### src/rtl/mem_bus_if_if.sv
// Memory-side bus bundle between the controller bus unit (master) and data memory (slave).
interface mem_bus_if_if #(
    parameter int AW = 5,
    parameter int DW = 8
);
    logic [AW-1:0] mem_addr;
    logic          mem_req;
    logic          mem_we;
    logic [DW-1:0] mem_wdata;
    logic [DW-1:0] mem_rdata;
    logic          mem_ack;

    modport master (
        output mem_addr, mem_req, mem_we, mem_wdata,
        input  mem_rdata, mem_ack
    );

    modport slave (
        input  mem_addr, mem_req, mem_we, mem_wdata,
        output mem_rdata, mem_ack
    );
endinterface

### src/rtl/mem_bus_if.sv
// Turns level-type rd/wr strobes into single req/ack memory transactions,
// latches read data and aborts transactions whose ack never arrives.
module mem_bus_if #(
    parameter int AW      = 5,
    parameter int DW      = 8,
    parameter int TIMEOUT = 15
) (
    input  logic          clk,
    input  logic          rst,
    input  logic          sel,
    input  logic          rd,
    input  logic          wr,
    input  logic          data_e,
    input  logic [AW-1:0] pc_addr,
    input  logic [AW-1:0] ir_addr,
    input  logic [DW-1:0] ac_data,
    input  logic          err_clr,
    output logic [DW-1:0] data_out,
    output logic          data_valid,
    output logic          busy,
    output logic          bus_err,
    output logic          proto_err,
    mem_bus_if_if.master  mem
);

    typedef enum logic [1:0] {IDLE, READ, WRITE} state_t;

    localparam logic [7:0] CNT_LAST = 8'(TIMEOUT - 1);

    state_t        state_reg, state_next;
    logic [7:0]    cnt_reg, cnt_next;
    logic [AW-1:0] addr_reg, addr_next;
    logic [DW-1:0] wdata_reg, wdata_next;
    logic [DW-1:0] data_reg, data_next;
    logic          dv_reg, dv_next;
    logic          bus_err_reg, bus_err_next;
    logic          proto_err_reg, proto_err_next;
    logic          rd_q_reg, wr_q_reg;

    logic          wr_en, rd_rise, wr_rise;
    logic [AW-1:0] addr_sel;

    assign wr_en    = wr & data_e;
    assign rd_rise  = rd & ~rd_q_reg;
    assign wr_rise  = wr_en & ~wr_q_reg;
    assign addr_sel = sel ? pc_addr : ir_addr;

    always_ff @(posedge clk or posedge rst) begin
        if (rst) begin
            state_reg     <= IDLE;
            cnt_reg       <= '0;
            addr_reg      <= '0;
            wdata_reg     <= '0;
            data_reg      <= '0;
            dv_reg        <= 1'b0;
            bus_err_reg   <= 1'b0;
            proto_err_reg <= 1'b0;
            rd_q_reg      <= 1'b0;
            wr_q_reg      <= 1'b0;
        end else begin
            state_reg     <= state_next;
            cnt_reg       <= cnt_next;
            addr_reg      <= addr_next;
            wdata_reg     <= wdata_next;
            data_reg      <= data_next;
            dv_reg        <= dv_next;
            bus_err_reg   <= bus_err_next;
            proto_err_reg <= proto_err_next;
            rd_q_reg      <= rd;
            wr_q_reg      <= wr_en;
        end
    end

    // Error flags clear on err_clr, but a fresh error on the same edge keeps them set.
    always_comb begin
        state_next     = state_reg;
        cnt_next       = cnt_reg;
        addr_next      = addr_reg;
        wdata_next     = wdata_reg;
        data_next      = data_reg;
        dv_next        = 1'b0;
        bus_err_next   = bus_err_reg & ~err_clr;
        proto_err_next = proto_err_reg & ~err_clr;

        case (state_reg)
            IDLE: begin
                cnt_next = '0;
                if (wr_rise) begin
                    state_next = WRITE;
                    addr_next  = addr_sel;
                    wdata_next = ac_data;
                    if (rd_rise)
                        proto_err_next = 1'b1;
                end else if (rd_rise) begin
                    state_next = READ;
                    addr_next  = addr_sel;
                end
            end
            READ, WRITE: begin
                if (rd_rise || wr_rise)
                    proto_err_next = 1'b1;
                // Ack is checked before the timeout so a last-moment ack still completes.
                if (mem.mem_ack) begin
                    state_next = IDLE;
                    cnt_next   = '0;
                    if (state_reg == READ) begin
                        data_next = mem.mem_rdata;
                        dv_next   = 1'b1;
                    end
                end else if (cnt_reg == CNT_LAST) begin
                    state_next   = IDLE;
                    cnt_next     = '0;
                    bus_err_next = 1'b1;
                end else begin
                    cnt_next = cnt_reg + 8'd1;
                end
            end
            default: begin
                state_next = IDLE;
                cnt_next   = '0;
            end
        endcase
    end

    assign busy          = (state_reg != IDLE);
    assign mem.mem_req   = (state_reg != IDLE);
    assign mem.mem_we    = (state_reg == WRITE);
    assign mem.mem_addr  = addr_reg;
    assign mem.mem_wdata = wdata_reg;
    assign data_out      = data_reg;
    assign data_valid    = dv_reg;
    assign bus_err       = bus_err_reg;
    assign proto_err     = proto_err_reg;

endmodule

### src/flat_wrapper.sv
// flat-port wrapper written by rule: the top's interface ports become plain ports
module mem_bus_if_flat 
#(
    parameter int AW      = 5,
    parameter int DW      = 8,
    parameter int TIMEOUT = 15
)
  (clk, rst, sel, rd, wr, data_e, pc_addr, ir_addr, ac_data, err_clr, data_out, data_valid, busy, bus_err, proto_err, mem_mem_addr, mem_mem_req, mem_mem_we, mem_mem_wdata, mem_mem_rdata, mem_mem_ack);
  mem_bus_if_if #(.AW(AW), .DW(DW)) mem_i ();
  input  logic clk;
  input  logic rst;
  input  logic sel;
  input  logic rd;
  input  logic wr;
  input  logic data_e;
  input  logic [AW-1:0] pc_addr;
  input  logic [AW-1:0] ir_addr;
  input  logic [DW-1:0] ac_data;
  input  logic err_clr;
  output logic [DW-1:0] data_out;
  output logic data_valid;
  output logic busy;
  output logic bus_err;
  output logic proto_err;
  output wire logic [$bits(mem_i.mem_addr)-1:0] mem_mem_addr;
  output wire logic [$bits(mem_i.mem_req)-1:0] mem_mem_req;
  output wire logic [$bits(mem_i.mem_we)-1:0] mem_mem_we;
  output wire logic [$bits(mem_i.mem_wdata)-1:0] mem_mem_wdata;
  input wire logic [$bits(mem_i.mem_rdata)-1:0] mem_mem_rdata;
  input wire logic [$bits(mem_i.mem_ack)-1:0] mem_mem_ack;
  assign mem_mem_addr = mem_i.mem_addr;
  assign mem_mem_req = mem_i.mem_req;
  assign mem_mem_we = mem_i.mem_we;
  assign mem_mem_wdata = mem_i.mem_wdata;
  assign mem_i.mem_rdata = mem_mem_rdata;
  assign mem_i.mem_ack = mem_mem_ack;
  mem_bus_if #(.AW(AW), .DW(DW), .TIMEOUT(TIMEOUT)) u_core (.clk(clk), .rst(rst), .sel(sel), .rd(rd), .wr(wr), .data_e(data_e), .pc_addr(pc_addr), .ir_addr(ir_addr), .ac_data(ac_data), .err_clr(err_clr), .data_out(data_out), .data_valid(data_valid), .busy(busy), .bus_err(bus_err), .proto_err(proto_err), .mem(mem_i));
endmodule
### config.mk
export PLATFORM = ihp-sg13g2
export DESIGN_NAME = mem_bus_if_flat
export DESIGN_NICKNAME = d
export VERILOG_FILES = /design/src/rtl/mem_bus_if_if.sv /design/src/rtl/mem_bus_if.sv /design/src/flat_wrapper.sv
export SDC_FILE = /design/constraint.sdc
export NUM_CORES = 1
export LEC_CHECK = 0
export BUFFER_PORTS_ARGS = -buffer_cell sg13g2_buf_2
export CORE_MARGIN = 20
export CORE_UTILIZATION = 35
export DETAILED_ROUTE_END_ITERATION = 7
export GPL_TIMING_DRIVEN = 0
export HOLD_SLACK_MARGIN = 0.02
export PLACE_DENSITY_LB_ADDON = 0.08
export SETUP_SLACK_MARGIN = 0.02
export SKIP_LAST_GASP = 1
export SYNTH_ARGS = -nofsm -noshare
export SYNTH_HDL_FRONTEND = slang
export SYNTH_SLANG_ARGS = --single-unit
### constraint.sdc
create_clock -name clk -period 2.9 [get_ports clk]
set_input_delay 0.29 -clock clk [delete_from_list [all_inputs] [get_ports clk]]
set_output_delay 0.29 -clock clk [all_outputs]
set_load 0.05 [all_outputs]
==> impl_metrics.toml, run 1 <==
[die]
initial_core_util_pct = 36.5
dieWidth_um = 130
fp.dieH_um = 130
placeableCoreArea_um2 = 7800
floorplan.io_pins = 61
floorplan.die_area_um2 = 17000
fp-row-count = 23
tapCellCount = 0

[route]
first_pass_iters = 4
vias = 1116
initialDrtViolationCount = 40
ant_nets = 0
dr_wl_metal4_um = 18
totalWireLength_um = 5560
drt-metal2-wl_um = 2880
drc = 0
routed_wire_length_per_instance_um = 27.7
dr_wl_metal3_um = 2660
viasPerCell = 5.55

[yosys]
synth_cells = 122
synth_fp_nets = 156
synth.avg_cell_area_um2 = 23.4
post_synth_num_cell_types = 28
synth_top_area_share_pct = 61.8
synthesis.area_um2 = 2850
ys_seq_elements = 36
synth.top_cells.by_area = "dfrbpq_1, mux2_1, o21ai_1"
synth_sequential_area_ratio_pct = 61.8
synth_top_area_cell = "dfrbpq_1"
yosys_most_used_dff = "dfrbpq_1"
yosys_warnings = 1

[sta]
drv_fanout = 0
period_minus_slack_ps = 1140
max_freq_mhz = 880
period_share_pct = 39.2
slew-limit-headroom_pct = 87.5
hold_viol = 0
finalClockSkew_ps = 6.25
timing_worst_slew_pin_value_ps = 313
timing.final.max_slew_violations = 0
fin_tns_setup_ps = 0
finalSetupViolCount = 0
rsz0062_at_grt = "no"

[clock_tree]
cts_buffer_count = 9
tritoncts_clock_tree = "done"
cts-resized-gates = 0
clk_transition_reported_paths_ps = 40
cts-root-to-sink-buffers = 2
clock-root-buffer = "buf_4"
ctsHoldBuffers = 0
clk-insertion-delay-late_ps = 220
tritoncts_num_sinks = 36
h_tree_depth_reported_by_cts = 3
cts_setup_buffers = 0

[worst_setup_path]
cp.required_ps = 2610
critPathLaunchType = "flop"
setup_crit_path_kind = "reg2out"
critical_path.max_fanout = 6
data_arrival_at_the_endpoint_of_the_critical_path_ps = 850
critPathCaptureType = "primary output"

[finish]
final_core_utilization_pct = 46.0
final_layout_size_suffix_gt1_share_pct = 38.3
finish.net_count = 233
final.fill_count = 477
diodes = 0
area.growth.synth_to_final_pct = 26.0

[power]
vdd_ir_max_mv = 4.10
leakagePower_nw = 281
power_density_nw_per_um2 = 392

[global_routing]
vias_in_the_first_global_route = 1242
grt_max_degree = 9
antenna_found_initial = 0
grt_first_pass_wirelength_um = 8450
grt_overflow_total = 0
grt_util_all_layers_pct = 4.72

[placed_design]
routability_congestion_estimate = 0.535
port-buffer-count = 60
detailedPlacementHpwl_um = 4380

[worst_hold_path]
hold_class = "in2reg"

[flow_run]
max-cap-violations = 0

[status]
run_status = "complete, no violations"
synth_stat cells (3+ instances only):
cell type	instances
or3_1	3
dfrbpq_1	36
a21oi_1	3
nor2b_1	4
o21ai_1	6
buf_1	3
nor3_1	4
xor2_1	3
mux2_1	26
inv_1	4
nand3b_1	4
or2_1	3
per-stage QoR:
step / hold WS [ps] / area [um2] / setup WS [ps] / total power, mW / std cells
after floorplan: 285 / 2850 / 1780 / 1.07 / 122
after global placement: 301 / 3400 / 1490 / 1.18 / 182
after detailed placement: 309 / 3440 / 1620 / 1.19 / 188
after CTS: 155 / 3590 / 1740 / 1.42 / 201
after global routing: 142 / 3590 / 1690 / 1.47 / 201
final: 163 / 3590 / 1760 / 1.41 / 201
per-layer routing:
layer   GRT usage (%)  vias to the layer above  share of wire, %
Metal1              -                      610                 -
Metal2           11.5                      500                52
Metal3           7.82                        6                48
Metal4              0                        0              0.32
Metal5              0                        -                 0
critical path, stage by stage, from the launching register on:
cell	delay [ps]
dfrbpq_1	230
nor2_2	110
inv_2	70
buf_1	70
buf_2	130
cells by family after synthesis:
kind of cell / count (synthesis) / synth area share, %
compound gates: 13 / 4.64
xor+xnor: 5 / 2.54
buf+inv: 9 / 2.29
flops: 36 / 61.8
mux: 26 / 16.5
simple gates: 33 / 12.2
worst paths after layout:
| kind | start | cells after the start | end | slack [ps] |
|---|---|---|---|---|
| max | u_core.state_reg[1] | 4 | mem_mem_req | 1760 |
| min | rd | 1 | u_core.rd_q_reg | 160 |
| max reg2reg | u_core.state_reg[1] | 4 | u_core.data_out[1] | 1890 |
| min reg2reg | u_core.cnt_reg[7] | 2 | u_core.cnt_reg[7] | 320 |
| max in group asynchronous | rst | 5 | u_core.data_out[5] | 1850 |
| min in group asynchronous | rst | 3 | u_core.state_reg[1] | 480 |
power by group:
group	internal, mW	switching [mW]	total (mW)
Clock	0.118	0.117	0.235
Sequential	0.794	0.0309	0.825
Combinational	0.123	0.224	0.347
layout by cell type, fill, tap and decap left out:
cell,instances
a21o_1,2
a21oi_1,3
a21oi_2,1
a22oi_1,1
and2_1,1
buf_1,9
buf_2,60
buf_4,10
dfrbpq_1,36
inv_1,8
inv_2,1
mux2_1,26
nand2_1,2
nand2_2,1
nand2b_1,2
nand2b_2,1
nand3_1,2
nand3b_1,4
nand4_1,2
nor2_1,1
nor2_2,2
nor2b_1,4
nor3_1,4
nor4_2,1
o21ai_1,6
or2_1,3
or3_1,3
xnor2_1,2
xor2_1,3
layout make-up:
cell class / count / area (um2) / area share [%]
Sequential cell: 36 / 1760 / 49.1
Multi-Input combinational cell: 77 / 1020 / 28.5
Timing Repair Buffer: 66 / 588 / 16.4
Clock buffer: 9 / 131 / 3.64
Buffer: 4 / 36.3 / 1.01
Inverter: 5 / 29.0 / 0.808
Clock inverter: 4 / 21.8 / 0.606
Note: power is estimated with default switching activity, not from simulation.
==> inputs of run 2 (changes only) <==
==> constraint.sdc (replaced) <==
create_clock -name clk -period 1.01 [get_ports clk]
set_input_delay 0.101 -clock clk [delete_from_list [all_inputs] [get_ports clk]]
set_output_delay 0.101 -clock clk [all_outputs]
set_load 0.05 [all_outputs]
==> run 2 against run 1 <==
Non-clock buffer count up 5. Die area is the same. Final cell count increased by 2.5%. Worst hold slack got worse by 98 ps. Register-to-register slack got worse by 1800 ps. Routed wire length grew 0.72%. First-iteration DRC count is 7.5% higher. Flip-flop and latch count is the same. Critical path type is now in2reg. Largest cell class unchanged.
==> impl_metrics.toml, run 2 (same netlist as run 1, synthesis figures left out) <==
[status]
run_status = "complete, no violations"

[worst_setup_path]
setup_crit_path_kind = "in2reg"
crit_path_max_incr_delay_ps = 360
timing.critical_path.cells = "dlygate4sd3_1 > buf_2 > nand2b_1 > a21oi_2 > mux2_1"
critPathCaptureType = "flop"
crit_slowest_cell = "dlygate4sd3_1"
critical_path.max_fanout = 5
critPathLaunchType = "input pin"
cp.required_ps = 1120
data_arrival_at_the_endpoint_of_the_critical_path_ps = 1020

[die]
floorplan.io_pins = 61
tapCellCount = 0
fp.dieH_um = 130
dieWidth_um = 130
fp-row-count = 23
placeableCoreArea_um2 = 7800
floorplan.die_area_um2 = 17000
initial_core_util_pct = 36.5

[finish]
layout.cells.most_common = "buf_2"
area.growth.synth_to_final_pct = 29.0
finalInstanceArea_um2 = 3680
finish.net_count = 238
final_core_utilization_pct = 47.2
commonest_cells_after_routing_fill_and_taps_aside = "buf_2, dfrbpq_1, mux2_1, buf_4"
diodes = 0
final-instance-count-excl-fill = 206
final_layout_size_suffix_gt1_share_pct = 39.8
final.fill_count = 473

[sta]
fin_tns_setup_ps = 0
period_minus_slack_ps = 914
rsz0062_at_grt = "no"
timing.final.max_slew_violations = 0
finalHoldWorstSlack_ps = 65.0
drv_fanout = 0
finalClockSkew_ps = 4.66
finalSetupViolCount = 0
max_freq_mhz = 1090
setup_ws_ps = 95.9
slew-limit-headroom_pct = 90.5
hold_viol = 0
period_share_pct = 90.5
timing_worst_slew_pin_value_ps = 239

[global_routing]
vias_in_the_first_global_route = 1243
grt_first_pass_wirelength_um = 8470
grt_util_all_layers_pct = 4.73
grt_max_degree = 9
grt_overflow_total = 0
antenna_found_initial = 0

[route]
routed_wire_length_per_instance_um = 27.2
totalWireLength_um = 5600
viasPerCell = 5.50
ant_nets = 0
initialDrtViolationCount = 43
drc = 0
first_pass_iters = 4
vias = 1133

[placed_design]
dp.cells = 188
port-buffer-count = 60
post_dp_cell_area_um2 = 3440
detailedPlacementHpwl_um = 4380
routability_congestion_estimate = 0.535
post-place-ws_ps = -82.6

[clock_tree]
clk_transition_reported_paths_ps = 40
clock-root-buffer = "buf_4"
cts-root-to-sink-buffers = 2
cts_buffer_count = 9
h_tree_depth_reported_by_cts = 3
clk-insertion-delay-late_ps = 220
tritoncts_clock_tree = "done"
tritoncts_num_sinks = 36

[flow_run]
max-cap-violations = 0

[worst_hold_path]
hold_class = "in2reg"

[power]
vdd_ir_max_mv = 11.8
p_total_mw = 4.05
power_density_nw_per_um2 = 1100
leakagePower_nw = 277
run 2: final timing paths:
| check | start | endpoint | slack [ps] | cells after the start |
|---|---|---|---|---|
| setup / recovery | rd | u_core.mem.mem_addr[2] | 100 | 5 |
| hold / removal | ac_data[3] | u_core.mem.mem_wdata[3] | 70 | 2 |
| setup reg to reg | u_core.cnt_reg[0] | u_core.bus_err | 110 | 4 |
| hold reg to reg | u_core.cnt_reg[7] | u_core.cnt_reg[7] | 320 | 2 |
| max in group asynchronous | rst | u_core.data_out[5] | 140 | 5 |
| min in group asynchronous | rst | u_core.state_reg[1] | 300 | 3 |
run 2: layout make-up:
type | instances | area, um2 | share of cell area (%)
Buffer | 4 | 36.3 | 0.986
Clock buffer | 9 | 131 | 3.55
Clock inverter | 4 | 21.8 | 0.592
Inverter | 5 | 29.0 | 0.789
Multi-Input combinational cell | 77 | 1020 | 27.8
Sequential cell | 36 | 1770 | 48.0
Timing Repair Buffer | 71 | 671 | 18.2
run 2: repair_timing:
action / 4_1_cts / 5_1_grt
cloned: 0 / 0
resized for setup: 1 / 2
pin swaps: 0 / 2
endpoints found under the hold margin: 1 / 1
endpoints found under the setup margin: 7 / 13
setup buffers: 0 / 2
hold buffers: 1 / 2
run 2: per-layer routing:
| metal | wire [um] | vias to the layer above | part of all wire (%) | track usage, % |
|---|---|---|---|---|
| Metal1 | - | 619 | - | - |
| Metal2 | 2920 | 508 | 52 | 11.6 |
| Metal3 | 2660 | 6 | 48 | 7.79 |
| Metal4 | 18 | 0 | 0.32 | 0 |
| Metal5 | 0 | - | 0 | 0 |
run 2: worst max-delay path, delay by kind of cell:
family,cells,cell delay [ps]
simple gates,1,100
mux,1,200
compound gates,1,170
buf+inv,2,450
run 2: power by group:
part / total (mW) / internal, mW / switching, mW
logic: 1.01 / 0.365 / 0.645
clock network: 0.671 / 0.338 / 0.333
registers: 2.37 / 2.28 / 0.0889
==> inputs of run 3 (changes only) <==
--- a/config.mk
+++ b/config.mk
@@ -11,9 +11,10 @@
 export DETAILED_ROUTE_END_ITERATION = 7
 export GPL_TIMING_DRIVEN = 0
 export HOLD_SLACK_MARGIN = 0.02
-export PLACE_DENSITY_LB_ADDON = 0.08
+export PLACE_DENSITY = 0.62
 export SETUP_SLACK_MARGIN = 0.02
 export SKIP_LAST_GASP = 1
 export SYNTH_ARGS = -nofsm -noshare
 export SYNTH_HDL_FRONTEND = slang
 export SYNTH_SLANG_ARGS = --single-unit
+export TNS_END_PERCENT = 1
==> run 3 against run 2 <==
Clock-buffer cell count is the same. Global-route usage is 0.083 points higher. Power about the same. Largest cell class unchanged. Sequential share of layout area rose by 0.28 points. Worst hold slack worse by 30 ps. First-iteration DRC count is 28% higher. Routed wire length up 3.1%. Flip-flop and latch count is the same. Setup slack worse by 30 ps.
==> impl_metrics.toml, run 3 (same netlist as run 1, synthesis figures left out) <==
[status]
run_status = "complete, no violations"

[route]
initialDrtViolationCount = 55
routed_wire_length_per_instance_um = 28.3
first_pass_iters = 4
totalWireLength_um = 5770
vias = 1164
viasPerCell = 5.71
ant_nets = 0
drc = 0

[sta]
finalHoldWorstSlack_ps = 35.2
period_minus_slack_ps = 944
timing.final.max_slew_violations = 0
timing_worst_slew_pin_value_ps = 305
finalClockSkew_ps = 4.92
hold_viol = 0
max_freq_mhz = 1060
drv_fanout = 0
rsz0062_at_grt = "yes"
finalSetupViolCount = 0
period_share_pct = 93.5
fin_tns_setup_ps = 0
slew-limit-headroom_pct = 87.8

[finish]
finish.net_count = 236
area.growth.synth_to_final_pct = 28.0
diodes = 0
final_layout_size_suffix_gt1_share_pct = 38.7
final-instance-count-excl-fill = 204
commonest_cells_after_routing_fill_and_taps_aside = "buf_2, dfrbpq_1, mux2_1, buf_4"
finalInstanceArea_um2 = 3650
layout.cells.most_common = "buf_2"

[placed_design]
routability_congestion_estimate = 0.571
dp.cells = 188
post_dp_cell_area_um2 = 3440
port-buffer-count = 60
detailedPlacementHpwl_um = 4710

[die]
placeableCoreArea_um2 = 7800
fp.dieH_um = 130
initial_core_util_pct = 36.5
floorplan.io_pins = 61
tapCellCount = 0
fp-row-count = 23
floorplan.die_area_um2 = 17000
dieWidth_um = 130

[global_routing]
vias_in_the_first_global_route = 1263
grt_util_all_layers_pct = 4.81
grt_overflow_total = 0
grt_first_pass_wirelength_um = 8840
grt_max_degree = 9
antenna_found_initial = 0

[clock_tree]
clk_transition_reported_paths_ps = 40
cts_buffer_count = 9
cts-root-to-sink-buffers = 2
tritoncts_clock_tree = "done"
h_tree_depth_reported_by_cts = 3
clk-insertion-delay-late_ps = 220
clock-root-buffer = "buf_4"
tritoncts_num_sinks = 36

[worst_setup_path]
cp.required_ps = 910
critPathLaunchType = "flop"
data_arrival_at_the_endpoint_of_the_critical_path_ps = 840
critical_path.max_fanout = 6
setup_crit_path_kind = "reg2out"
critPathCaptureType = "primary output"

[power]
p_total_mw = 4.06
vdd_ir_max_mv = 12.9
leakagePower_nw = 281
power_density_nw_per_um2 = 1110

[flow_run]
max-cap-violations = 0

[worst_hold_path]
hold_class = "in2reg"
## run 3: repair_timing
item,in CTS,in global routing
resized for setup,1,0
hold buffers,1,1
pin swaps,0,1
setup buffers,0,1
hold endpoints to repair,1,1
endpoints found under the setup margin,7,14
## run 3: per-stage QoR
step	setup WS (ps)	utilization (%)
CTS	42.4	46.3
global placement	-200	43.5
global route	-12.6	46.8
detailed placement	15.0	44.1
floorplan	75.9	-
finish	65.6	46.8
## run 3: power by group
| part | internal (mW) | switching [mW] |
|---|---|---|
| clock | 0.338 | 0.330 |
| sequential | 2.28 | 0.0932 |
| combinational | 0.363 | 0.650 |
## run 3: worst max-delay path: stages, from the launching register on
cell and delay (ps):
dfrbpq_1 230, nor2_2 110, inv_2 70, buf_1 70
buf_2 130
## run 3: final timing paths
path                                          from                 endpoint  slack, ps  depth (start not counted)
min in group asynchronous                      rst        u_core.cnt_reg[1]        350                          3
hold / removal                              data_e          u_core.wr_q_reg         40                          2
hold reg to reg            u_core.mem.mem_wdata[4]  u_core.mem.mem_wdata[4]        320                          1
max in group asynchronous                      rst       u_core.data_out[0]        340                          4
setup / recovery               u_core.state_reg[1]              mem_mem_req         70                          4
setup reg to reg                 u_core.cnt_reg[1]           u_core.bus_err         80                          3
## run 3: metal layers
metal	track usage [%]	share of wire, %	wire length (um)
Metal3	7.84	48	2760
Metal2	11.9	52	2970
Metal4	0	0.66	38
Metal5	0	0	0
## run 3: area by class of cell
type / count / area (um2)
multi-input cells: 77 / 1020
clock inverters: 4 / 21.8
inverters: 5 / 29.0
plain buffers: 4 / 36.3
clock buffers: 9 / 131
flip-flops and latches: 36 / 1760
repair buffers: 69 / 646
fillers: 455 / 4150
